--- config.mk ---
export PLATFORM = ihp-sg13g2
export DESIGN_NAME = turn_input_ctrl
export DESIGN_NICKNAME = d
export VERILOG_FILES = /design/src/rtl/turn_input_ctrl.sv
export SDC_FILE = /design/constraint.sdc
export NUM_CORES = 1
export LEC_CHECK = 0
export ABC_AREA = 1
export BUFFER_PORTS_ARGS = -buffer_cell sg13g2_buf_2
export CORE_MARGIN = 25
export CORE_UTILIZATION = 50
export DETAILED_ROUTE_END_ITERATION = 8
export PLACE_DENSITY = 0.74
export SLEW_MARGIN = 20
export SYNTH_ARGS = -nofsm -noshare
export SYNTH_HDL_FRONTEND = slang
export SYNTH_SLANG_ARGS = --single-unit
--- constraint.sdc ---
create_clock -name clk -period 1.19 [get_ports clk]
set_input_delay 0.0595 -clock clk [delete_from_list [all_inputs] [get_ports clk]]
set_output_delay 0.0595 -clock clk [all_outputs]
set_load 0.03 [all_outputs]
--- src/rtl/turn_input_ctrl.sv ---
// Per-turn move collector with countdown for the game FSM.
// Optional foul output is compiled in when FOUL_DETECT_EN is defined.
module turn_input_ctrl #(
  parameter int unsigned TICK_DIV   = 100000000,
  parameter int unsigned TURN_TICKS = 5
) (
  input  logic       clk,
  input  logic       rst,
  input  logic       enable,
  input  logic       clear,
  input  logic       turn_req,
  input  logic       turn,
  input  logic [2:0] p1_key,
  input  logic [2:0] p2_key,
  output logic [1:0] p1_move,
  output logic [1:0] p2_move,
  output logic       move_valid,
  output logic       timeout,
  output logic       busy,
  output logic [3:0] time_left,
`ifdef FOUL_DETECT_EN
  output logic       foul,
`endif
  output logic [1:0] state_dbg
);

  localparam int unsigned     PW         = $clog2(TICK_DIV);
  localparam logic [PW-1:0]   PRESC_LAST = PW'(TICK_DIV - 1);
  localparam logic [3:0]      TL_INIT    = 4'(TURN_TICKS);

  typedef enum logic [1:0] {
    ST_IDLE    = 2'd0,
    ST_COLLECT = 2'd1,
    ST_DONE    = 2'd2
  } state_t;

  state_t        state_q, state_d;
  logic [PW-1:0] presc_q;
  logic          active_q;
  logic [2:0]    act_key;
  logic [1:0]    key_move;
  logic          key_hit;
  logic          tick;
  logic          in_collect;
  logic          start;
  logic          accept;
  logic          expire;

  assign in_collect = (state_q == ST_COLLECT);
  assign start      = (state_q == ST_IDLE) && turn_req && enable;
  assign act_key    = active_q ? p2_key : p1_key;
  assign key_hit    = (act_key != 3'b000);
  assign tick       = in_collect && (presc_q == PRESC_LAST);

  // Outcome pulses: move_valid and timeout each fire for one cycle, the
  // cycle after the deciding event, and are mutually exclusive by construction.
  assign accept = in_collect && enable && key_hit;
  assign expire = in_collect && enable && !key_hit && tick && (time_left == 4'd1);

  always_comb begin
    key_move = 2'd3;
    if (act_key[0])      key_move = 2'd1;
    else if (act_key[1]) key_move = 2'd2;
  end

  always_ff @(posedge clk or posedge rst) begin
    if (rst) state_q <= ST_IDLE;
    else     state_q <= state_d;
  end

  always_comb begin
    state_d = state_q;
    unique case (state_q)
      ST_IDLE:    if (start) state_d = ST_COLLECT;
      ST_COLLECT: begin
        if (!enable)                 state_d = ST_IDLE;
        else if (accept || expire)   state_d = ST_DONE;
      end
      ST_DONE:    state_d = ST_IDLE;
      default:    state_d = ST_IDLE;
    endcase
  end

  always_comb begin
    busy      = (state_q != ST_IDLE);
    state_dbg = state_q;
  end

  // A key ends the turn outright: the timer freezes even if a tick coincides.
  always_ff @(posedge clk or posedge rst) begin
    if (rst) begin
      active_q   <= 1'b0;
      presc_q    <= '0;
      time_left  <= '0;
      move_valid <= 1'b0;
      timeout    <= 1'b0;
    end else begin
      move_valid <= accept;
      timeout    <= expire;
      if (start) begin
        active_q  <= turn;
        presc_q   <= '0;
        time_left <= TL_INIT;
      end else if (in_collect) begin
        if (!enable) begin
          presc_q   <= '0;
          time_left <= '0;
        end else if (!key_hit) begin
          presc_q <= tick ? '0 : presc_q + PW'(1);
          if (tick) time_left <= time_left - 4'd1;
        end
      end else if ((state_q == ST_DONE) && !enable) begin
        time_left <= '0;
      end
    end
  end

  always_ff @(posedge clk or posedge rst) begin
    if (rst) begin
      p1_move <= 2'd0;
      p2_move <= 2'd0;
    end else if (clear) begin
      p1_move <= 2'd0;
      p2_move <= 2'd0;
    end else if (accept) begin
      if (active_q) p2_move <= key_move;
      else          p1_move <= key_move;
    end
  end

`ifdef FOUL_DETECT_EN
  logic [2:0] oth_key;
  assign oth_key = active_q ? p1_key : p2_key;

  always_ff @(posedge clk or posedge rst) begin
    if (rst) foul <= 1'b0;
    else     foul <= in_collect && (oth_key != 3'b000);
  end
`endif

endmodule

* Word-level counts from Yosys, hierarchy flattened
Cells that the tools add are included.
** Storage, ports and cells
- Bits of input ports :: 12
- Register bits after elaboration :: 40
** Cells by class
- Mux-type cells :: 24
- Equality and inequality tests :: 10
- $add $sub $neg :: 2
- Reductions and logical operators :: 24
** Operator list (number)
- $mux W27 :: 5
- $add A27 B1 Y27 const B :: 1
- $eq A27 B27 Y1 const B :: 1
- $mux W4 :: 6
- $mux W2 :: 10
- $logic_and A1 B1 Y1 :: 9
- $ne A4 B3 Y1 const B :: 2
- $reduce_and A2 Y1 :: 4
- $reduce_bool A2 Y1 :: 4
- $ne A3 B2 Y1 const B :: 2
- $reduce_bool A3 Y1 :: 2
- $eq A4 B1 Y1 const B :: 1
- $ne A2 B2 Y1 const B :: 2
- $pmux W2 S2 :: 1
- $sub A4 B1 Y4 const B :: 1
- $mux W3 :: 1
- $reduce_and A3 Y1 :: 1
- $eq A2 B1 Y1 const B :: 1
- $eq A2 B2 Y1 const B :: 1
- $logic_not A1 Y1 :: 2
- $logic_not A2 Y1 :: 1
- $logic_or A1 B1 Y1 :: 1
- $mux W1 :: 1

* Longest topological paths before layout
Gate-level depths: netlist of run 1.
- Depth after elaboration :: 10
- Mapped depth :: 13
- Depth with buffers taken out :: 13

* Worst setup path after synthesis of run 1
Ideal clock, no wire load.
- Path type :: flip-flop to flip-flop
- From :: reg state_q[0], in the netlist state_dbg[0]
- To :: reg presc_q[24]
- Cell stages (with the launch flop) :: 11
- Period minus slack after synthesis :: 1340 ps
- Arrival time :: 1210 ps
- Buffers on the path :: 1
- Path slack :: -150 ps
- Required time :: 1060 ps
- Path through :: dfrbpq_1 nor2b_1 inv_1 nor2_1 inv_1 nor2_1 inv_1 nor2_1 buf_1 nand3b_1 o21ai_1
** Between the ends
- Cells in the longest elaborated chain, start to end :: 7
- Elaborated cells between the ends (all ways) :: 13
- Those cells by class :: eq/ne: 2; mux: 5; reduce/logical: 6
** Ends and longest elaborated chain
- start, declared :: RTL line 37 : state_t state_q, state_d;
- start signal, assigned :: RTL line 68 : else state_q <= state_d;
- $eq A2 B1 Y1 :: RTL line 49 : assign in_collect = (state_q == ST_COLLECT);
- $logic_and A1 B1 Y1 :: RTL line 53 : assign tick = in_collect && (presc_q == PRESC_LAST);
- $mux W27 :: RTL line 109 : presc_q <= tick ? '0 : presc_q + PW'(1);
- $mux W27 :: RTL line 108 : end else if (!key_hit) begin
- $mux W27 :: RTL line 105 : if (!enable) begin
- $mux W27 :: RTL line 104 : end else if (in_collect) begin
- $mux W27 :: RTL line 100 : if (start) begin
- end signal, assigned :: RTL line 109
- end, declared :: RTL line 38 : logic [PW-1:0] presc_q;
Parallel ways exist; a longest one is shown, timed or not. The select of a mux whose other input is x is not followed.
A chain may end at the register's enable or synchronous reset.

* Worst setup path in the final report of run 1
- From :: reg presc_q[0]
- To :: reg presc_q[25]
** Between the ends
- Cells in the longest elaborated chain, start to end :: 7
- Elaborated cells between the ends (all ways) :: 8
- Those cells by class :: add/sub: 1; eq/ne: 1; mux: 5; reduce/logical: 1
** Ends and longest elaborated chain (RTL line)
- parallel branches: the longest is 2 deep, another holds $add A27 B1 Y27
- $mux W27 (*) :: 109
- $mux W27 (*) :: 108
- $mux W27 (*) :: 105
- $mux W27 (*) :: 104
- $mux W27 (*) :: 100
Mark *: on every way between the ends. The select of a mux whose other input is x is not followed.

==> flow_metrics.py, run 1 <==
metrics = {
    "power_and_ir_drop": {
        "combPwrFrac_pct": 14.9,
        "p_per_area_nw_per_um2": 588,
        "power.total_uw": 3080,
        "p_clk_share_pct": 20.9,
        "pwr-share-seq_pct": 64.2,
        "p_sw_uw": 622,
        "ir_drop_v": 0.00486,
        "leakagePower_uw": 0.155,
        "internal_power_uw": 2460,
        "swShare_pct": 20.2,
    },
    "synth": {
        "syn_avg_cell_area_um2": 14.5,
        "ys_seq_area_share_pct": 51.6,
        "yosys_most_used_dff": "dfrbpq_1",
        "synthMuxAreaShare_pct": 0.955,
        "ys_ff_latch": 40,
        "synth_nets": 275,
        "ys_types": 24,
        "synthCells": 263,
        "yosysWarnings": 1,
        "synth_comb_area_leader": "simple AND/OR/NAND/NOR gates",
        "netlist_top_cells_area": "dfrbpq_1 (52%), nand2_1 (8.8%), nor2_1 (5.9%)",
        "synth_area_leader_cell": "dfrbpq_1",
        "yosys.area_share.xor_xnor_pct": 1.15,
        "synth_top_area_share_pct": 51.6,
        "synth_compound_area_share_pct": 9.88,
        "yosys.area_share.simple_pct": 30.5,
        "synth_area_um2": 3800,
    },
    "routing": {
        "first_iter_violations": 129,
        "ant_nets": 0,
        "post_drt_via_cell_ratio": 5.33,
        "routed_wl_mm": 8.07,
        "post-route-drc-count": 0,
        "vias": 2128,
        "wl_per_cell_um": 20.2,
        "drtPass1Iterations": 4,
    },
    "setup_path": {
        "rr_startpoint": "presc_q[0]$_DFFE_PP0P_",
        "cp_cell_sequence": "nand2_2 > nor2_2 > nand3_1 > nor3_2 > nand4_1 > buf_2 > nor3_2 > buf_1 > a21oi_2 > nor3_2",
        "timing.rr.end": "presc_q[25]$_DFFE_PP0P_",
        "cp-end-kind": "flip-flop",
        "worstPathMaxFanout": 4,
        "critPathKind": "flip-flop to flip-flop",
        "max_stage_delay_ns": 0.19,
        "cpMostUsedCell": "nor3_2",
        "r2r_cells": 10,
        "cp_slowest_cell": "dfrbpq_2",
        "critPathArrivalTime_ns": 1.41,
        "cp-start-kind": "flip-flop",
        "r2r_slack_ns": -0.12,
        "cp.required_ns": 1.29,
    },
    "global_route": {
        "grt_start_max_net_pins": 9,
        "grt_pass1_wl_mm": 12.1,
        "antenna_found_initial": 0,
        "grt_pass1_vias": 2013,
        "grt_use_total_pct": 5.52,
        "gr-total-overflow": 0,
    },
    "hold_path": {
        "hold_class": "input pin to flip-flop",
        "hold_start": "turn",
        "holdPathEnd": "active_q$_DFFE_PP0P_",
        "min_path_cells": 3,
    },
    "clock_network": {
        "cts.hold.buffers_added": 0,
        "clkTransAtPathRegs_ns": 0.04,
        "cts_tree": "built",
        "clk_path_buf_depth": 2,
        "cts.htree.levels": 3,
        "clockRootBuffer": "buf_4",
        "clock_latency_ns": 0.23,
        "clock_sinks": 40,
        "cts_buffers": 9,
    },
    "floorplan": {
        "nWellTaps": 0,
        "die_x_um": 137,
        "fp.coreArea_um2": 7190,
        "initial_core_util_pct": 52.9,
        "dieArea_um2": 18800,
        "ios": 25,
        "row_count": 22,
        "die_h_um": 137,
    },
    "layout": {
        "mostFrequentLayoutCells": "buf_1 (88), buf_2 (37), nand2_1 (35)",
        "syn_to_final_growth_pct": 37.9,
        "num-nets-final": 407,
        "design_area_um2": 5240,
        "antenna-diode-count": 0,
        "layout_commonest_cell": "buf_1",
        "layout-drive-gt1-share_pct": 32.3,
        "final_core_util_pct": 72.9,
    },
    "sta": {
        "fin_skew_ns": 0.00592,
        "maxSlewHeadroom_pct": 88.8,
        "rsz0062_at_grt": "yes",
        "drv_fanout": 0,
        "fmax_mhz": 766,
        "period_share_pct": 110,
        "setup_viol": 20,
        "worst_pin_slew_ns": 0.282,
        "period_needed_ns": 1.31,
        "slew_viol_final": 0,
        "hold_viol": 0,
        "worst_slack_ns": -0.115,
    },
    "job": {
        "cap_violations": 0,
    },
    "run_status": {
        "status": "finished, violations left",
        "violations": "setup timing",
    },
    "placement": {
        "gp_congestion": 0.460,
        "dp_hpwl_mm": 5.65,
        "place_area_um2": 4570,
        "port_buffers": 24,
    },
}
[kinds of logic (layout without fill, tap and decap cells)]
logic type / Yosys count / count (layout)
flops: 40 / 40
compound gates: 41 / 41
buf+inv: 41 / 177
xor+xnor: 3 / 3
mux: 2 / 2
simple gates: 136 / 136
[synthesized netlist by cell type, types with 3 or more instances]
library cell  instances
nor3_2                3
dfrbpq_1             40
nand2_2               5
nand2b_1              4
nand3_1              16
nor2b_1               3
nor3_1               14
nor2_1               31
o21ai_1              24
nand3b_1              3
buf_1                 3
inv_1                38
nand2_1              46
a21oi_1              16
nand4_1               5
[worst max-delay path, delay by kind of cell (launching register included)]
family	cells	cell delay, ns
flip-flops	1	0.19
AO/OA/AOI/OAI	1	0.07
AND/OR/NAND/NOR	7	0.71
buffers and inverters	2	0.23
[sequential cells by signal, indices dropped and copies added (netlist names)]
name,flops
p1_move,2
move_valid,1
state_dbg,2
time_left,4
active_q,1
timeout,1
presc_q,27
p2_move,2
[metrics by stage]
stage / hold WS, ns / setup slack [ns] / setup TNS, ns / instances
2_1_floorplan: 0.174 / -0.0880 / -0.310 / 263
3_3_place_gp: 0.243 / -0.0668 / -0.405 / 353
3_5_place_dp: 0.243 / -0.107 / -0.861 / 353
4_1_cts: 0.00319 / -0.0891 / -0.696 / 379
5_1_grt: 0.00123 / -0.222 / -3.85 / 399
6_report: 0.0173 / -0.115 / -0.824 / 399
[layout make-up]
type                    count  area (um^2)
fillers                   337         1950
clock buffers              15          174
flip-flops and latches     40         1980
repair buffers            124         1030
inverters                  38          230
multi-input cells         182         1830
[worst max-delay path by stage]
stage | from | depth (start not counted) | endpoint | slack [ns]
final | presc_q[0]$_DFFE_PP0P_ | 10 | presc_q[25]$_DFFE_PP0P_ | -0.12
after floorplan | presc_q[0]$_DFFE_PP0P_ | 10 | presc_q[19]$_DFFE_PP0P_ | -0.09
after detailed placement | presc_q[1]$_DFFE_PP0P_ | 10 | presc_q[19]$_DFFE_PP0P_ | -0.11
after global routing | presc_q[2]$_DFFE_PP0P_ | 10 | presc_q[24]$_DFFE_PP0P_ | -0.22
after global placement | presc_q[2]$_DFFE_PP0P_ | 10 | presc_q[26]$_DFFE_PP0P_ | -0.07
after CTS | presc_q[1]$_DFFE_PP0P_ | 10 | presc_q[24]$_DFFE_PP0P_ | -0.09
[metal layers]
metal	up-vias	routed length [um]	GRT usage, %
Metal5	-	0	0
Metal4	0	214	0
Metal3	44	3170	8.28
Metal2	922	4690	14.5
Metal1	1162	-	-
[power groups by stage]
stage | combinational, uW | sequential, uW | clock [uW]
after global routing | 502 | 1980 | 714
after global placement | 366 | 1990 | 0
after detailed placement | 372 | 2000 | 0
after CTS | 393 | 1980 | 656
after floorplan | 167 | 2040 | 0
final | 459 | 1980 | 644
[what timing repair did]
item                                   4_1_cts  5_1_grt
setup buffers                               11       27
gates resized for setup                     19       50
pin swaps                                   14       26
setup endpoints to repair                   25       37
endpoints found under the hold margin        0        0
Power figures use the tool's default switching activity.
==> run 2: changes to the inputs <==
--- a/config.mk
+++ b/config.mk
@@ -6,11 +6,11 @@
 export NUM_CORES = 1
 export LEC_CHECK = 0
 export ABC_AREA = 1
-export BUFFER_PORTS_ARGS = -buffer_cell sg13g2_buf_2
 export CORE_MARGIN = 25
 export CORE_UTILIZATION = 50
 export DETAILED_ROUTE_END_ITERATION = 8
-export PLACE_DENSITY = 0.74
+export DONT_BUFFER_PORTS = 1
+export PLACE_DENSITY = 0.7
 export SLEW_MARGIN = 20
 export SYNTH_ARGS = -nofsm -noshare
 export SYNTH_HDL_FRONTEND = slang
==> flow_metrics.py, run 2 (synthesized netlist as in run 1, its figures left out) <==
metrics = {
    "floorplan": {
        "row_count": 22,
        "nWellTaps": 0,
        "die_x_um": 137,
        "initial_core_util_pct": 52.9,
        "die_h_um": 137,
        "dieArea_um2": 18800,
        "ios": 25,
        "fp.coreArea_um2": 7190,
    },
    "routing": {
        "vias": 2117,
        "metal3WireLength_mm": 3.11,
        "routed_wl_mm": 8.01,
        "ant_nets": 0,
        "drtPass1Iterations": 4,
        "first_iter_violations": 84,
        "metal4_length_um": 323,
        "post-route-drc-count": 0,
        "drt-metal2-wl_mm": 4.58,
        "post_drt_via_cell_ratio": 5.50,
        "wl_per_cell_um": 20.8,
        "highest_layer": "Metal4",
    },
    "setup_path": {
        "r2r_cells": 12,
        "cp-end-kind": "flip-flop",
        "rr_startpoint": "presc_q[1]$_DFFE_PP0P_",
        "critPathArrivalTime_ns": 1.48,
        "cp_top_family": "simple AND/OR/NAND/NOR gates",
        "cp_cell_sequence": "nand2_2 > nor2_2 > nand3_1 > nor3_2 > buf_1 > nand4_1 > buf_2 > nor3_2 > nand2_2 > nand2_2 > nand3_1 > nand2_1",
        "cpMostUsedCell": "nand2_2",
        "r2r_slack_ns": -0.18,
        "cp_num_cells": 12,
        "timing.rr.end": "presc_q[26]$_DFFE_PP0P_",
        "cp.required_ns": 1.30,
        "critPathKind": "flip-flop to flip-flop",
        "cp_num_buf_inv": 2,
        "worstPathMaxFanout": 4,
        "cp_slowest_cell": "dfrbpq_2",
        "max_stage_delay_ns": 0.19,
        "cp-start-kind": "flip-flop",
    },
    "layout": {
        "regMostFlops": "presc_q",
        "layout_commonest_cell": "buf_1",
        "reg.largest.list": "presc_q (27), time_left (4)",
        "design_area_um2": 5250,
        "layout-drive-gt1-share_pct": 32.5,
        "mostFrequentLayoutCells": "buf_1 (94), dfrbpq_1 (28), nand2_1 (27)",
        "largest_reg_flops": 27,
        "num-nets-final": 393,
        "antenna-diode-count": 0,
        "syn_to_final_growth_pct": 38.0,
    },
    "clock_network": {
        "clock_sinks": 40,
        "cts_buffers": 9,
        "clk_path_buf_depth": 2,
        "cts_tree": "built",
        "clock_latency_ns": 0.23,
        "cts.htree.levels": 3,
        "clkTransAtPathRegs_ns": 0.05,
        "clockRootBuffer": "buf_4",
    },
    "run_status": {
        "violations": "setup timing",
        "status": "finished, violations left",
    },
    "sta": {
        "worst_pin_slew_ns": 0.237,
        "fmax_mhz": 730,
        "period_needed_ns": 1.37,
        "period_share_pct": 115,
        "fin_skew_ns": 0.00764,
        "rsz0062_at_grt": "yes",
        "worst_slack_ns": -0.181,
        "maxSlewHeadroom_pct": 90.6,
        "drv_fanout": 0,
        "hold_slack_ns": 0.0795,
        "hold_viol": 0,
        "slew_viol_final": 0,
        "tns_ns": -1.87,
        "setup_viol": 29,
    },
    "power_and_ir_drop": {
        "power.total_uw": 3060,
        "ir_drop_v": 0.00711,
        "leakagePower_uw": 0.156,
        "p_per_area_nw_per_um2": 583,
    },
    "placement": {
        "gp_congestion": 0.454,
        "port_buffers": 0,
        "place_area_um2": 4380,
        "dp_hpwl_mm": 5.46,
        "preCtsSetupSlack_ns": -0.0723,
    },
    "hold_path": {
        "holdPathEnd": "presc_q[21]$_DFFE_PP0P_",
        "min_path_cells": 4,
        "hold_start": "enable",
        "hold_class": "input pin to flip-flop",
    },
    "global_route": {
        "antenna_found_initial": 0,
        "grt_use_total_pct": 5.57,
        "grt_start_max_net_pins": 9,
        "grt_pass1_vias": 2098,
        "gr-total-overflow": 0,
        "grt_pass1_wl_mm": 12.2,
    },
    "job": {
        "cap_violations": 0,
    },
}
[run 2: cell count changes in the layout (fill, tap and decap cells not counted), moves of 4 or more]
cell	delta
buf_2	-24
nor2_2	+4
buf_1	+6
nor3_2	+5
nand2_2	+8
nor3_1	-5
nor2_1	-4
nand2_1	-8
buf_8	+4
[run 2: routing by layer]
metal   up-vias  global-route usage, %
Metal5        -                      0
Metal4        0                      0
Metal3       60                   8.10
Metal2      926                   14.9
Metal1     1131                      -
[run 2: per-stage QoR]
step | utilization [%] | instances
2_1_floorplan | - | 263
3_3_place_gp | 61.0 | 335
3_5_place_dp | 61.0 | 335
4_1_cts | 67.1 | 370
5_1_grt | 73.0 | 385
6_report | 73.0 | 385
[run 2: cell type report]
class                           instances  area (um^2)
Inverter                               38          229
Timing Repair Buffer                  110          954
Multi-Input combinational cell        182         1910
Sequential cell                        40         1980
Clock buffer                           15          174
Fill cell                             314         1940
[run 2: what timing repair did]
item | CTS | global route
endpoints found under the setup margin | 21 | 38
pin swaps | 10 | 19
resized for setup | 21 | 70
setup buffers | 18 | 23
hold buffers | 2 | 0
endpoints found under the hold margin | 5 | 0
[run 2: worst max-delay path by stage]
stage	slack [ns]	start	end
final	-0.18	presc_q[1]$_DFFE_PP0P_	presc_q[26]$_DFFE_PP0P_
after detailed placement	-0.07	presc_q[19]$_DFFE_PP0P_	presc_q[26]$_DFFE_PP0P_
after global placement	-0.05	active_q$_DFFE_PP0P_	presc_q[6]$_DFFE_PP0P_
after global routing	-0.26	presc_q[1]$_DFFE_PP0P_	presc_q[19]$_DFFE_PP0P_
after floorplan	-0.09	presc_q[0]$_DFFE_PP0P_	presc_q[19]$_DFFE_PP0P_
after CTS	-0.07	presc_q[1]$_DFFE_PP0P_	presc_q[19]$_DFFE_PP0P_
[run 2: power breakdown]
group	switching, uW	internal [uW]
registers	75.8	1930
logic	234	175
clock network	304	334
total	613	2440
[run 2: worst min-delay path, cell delays in order]
cell and delay [ns]:
nand2_2 0.03, nor2_1 0.05, a21oi_2 0.09, nor2_1 0.05
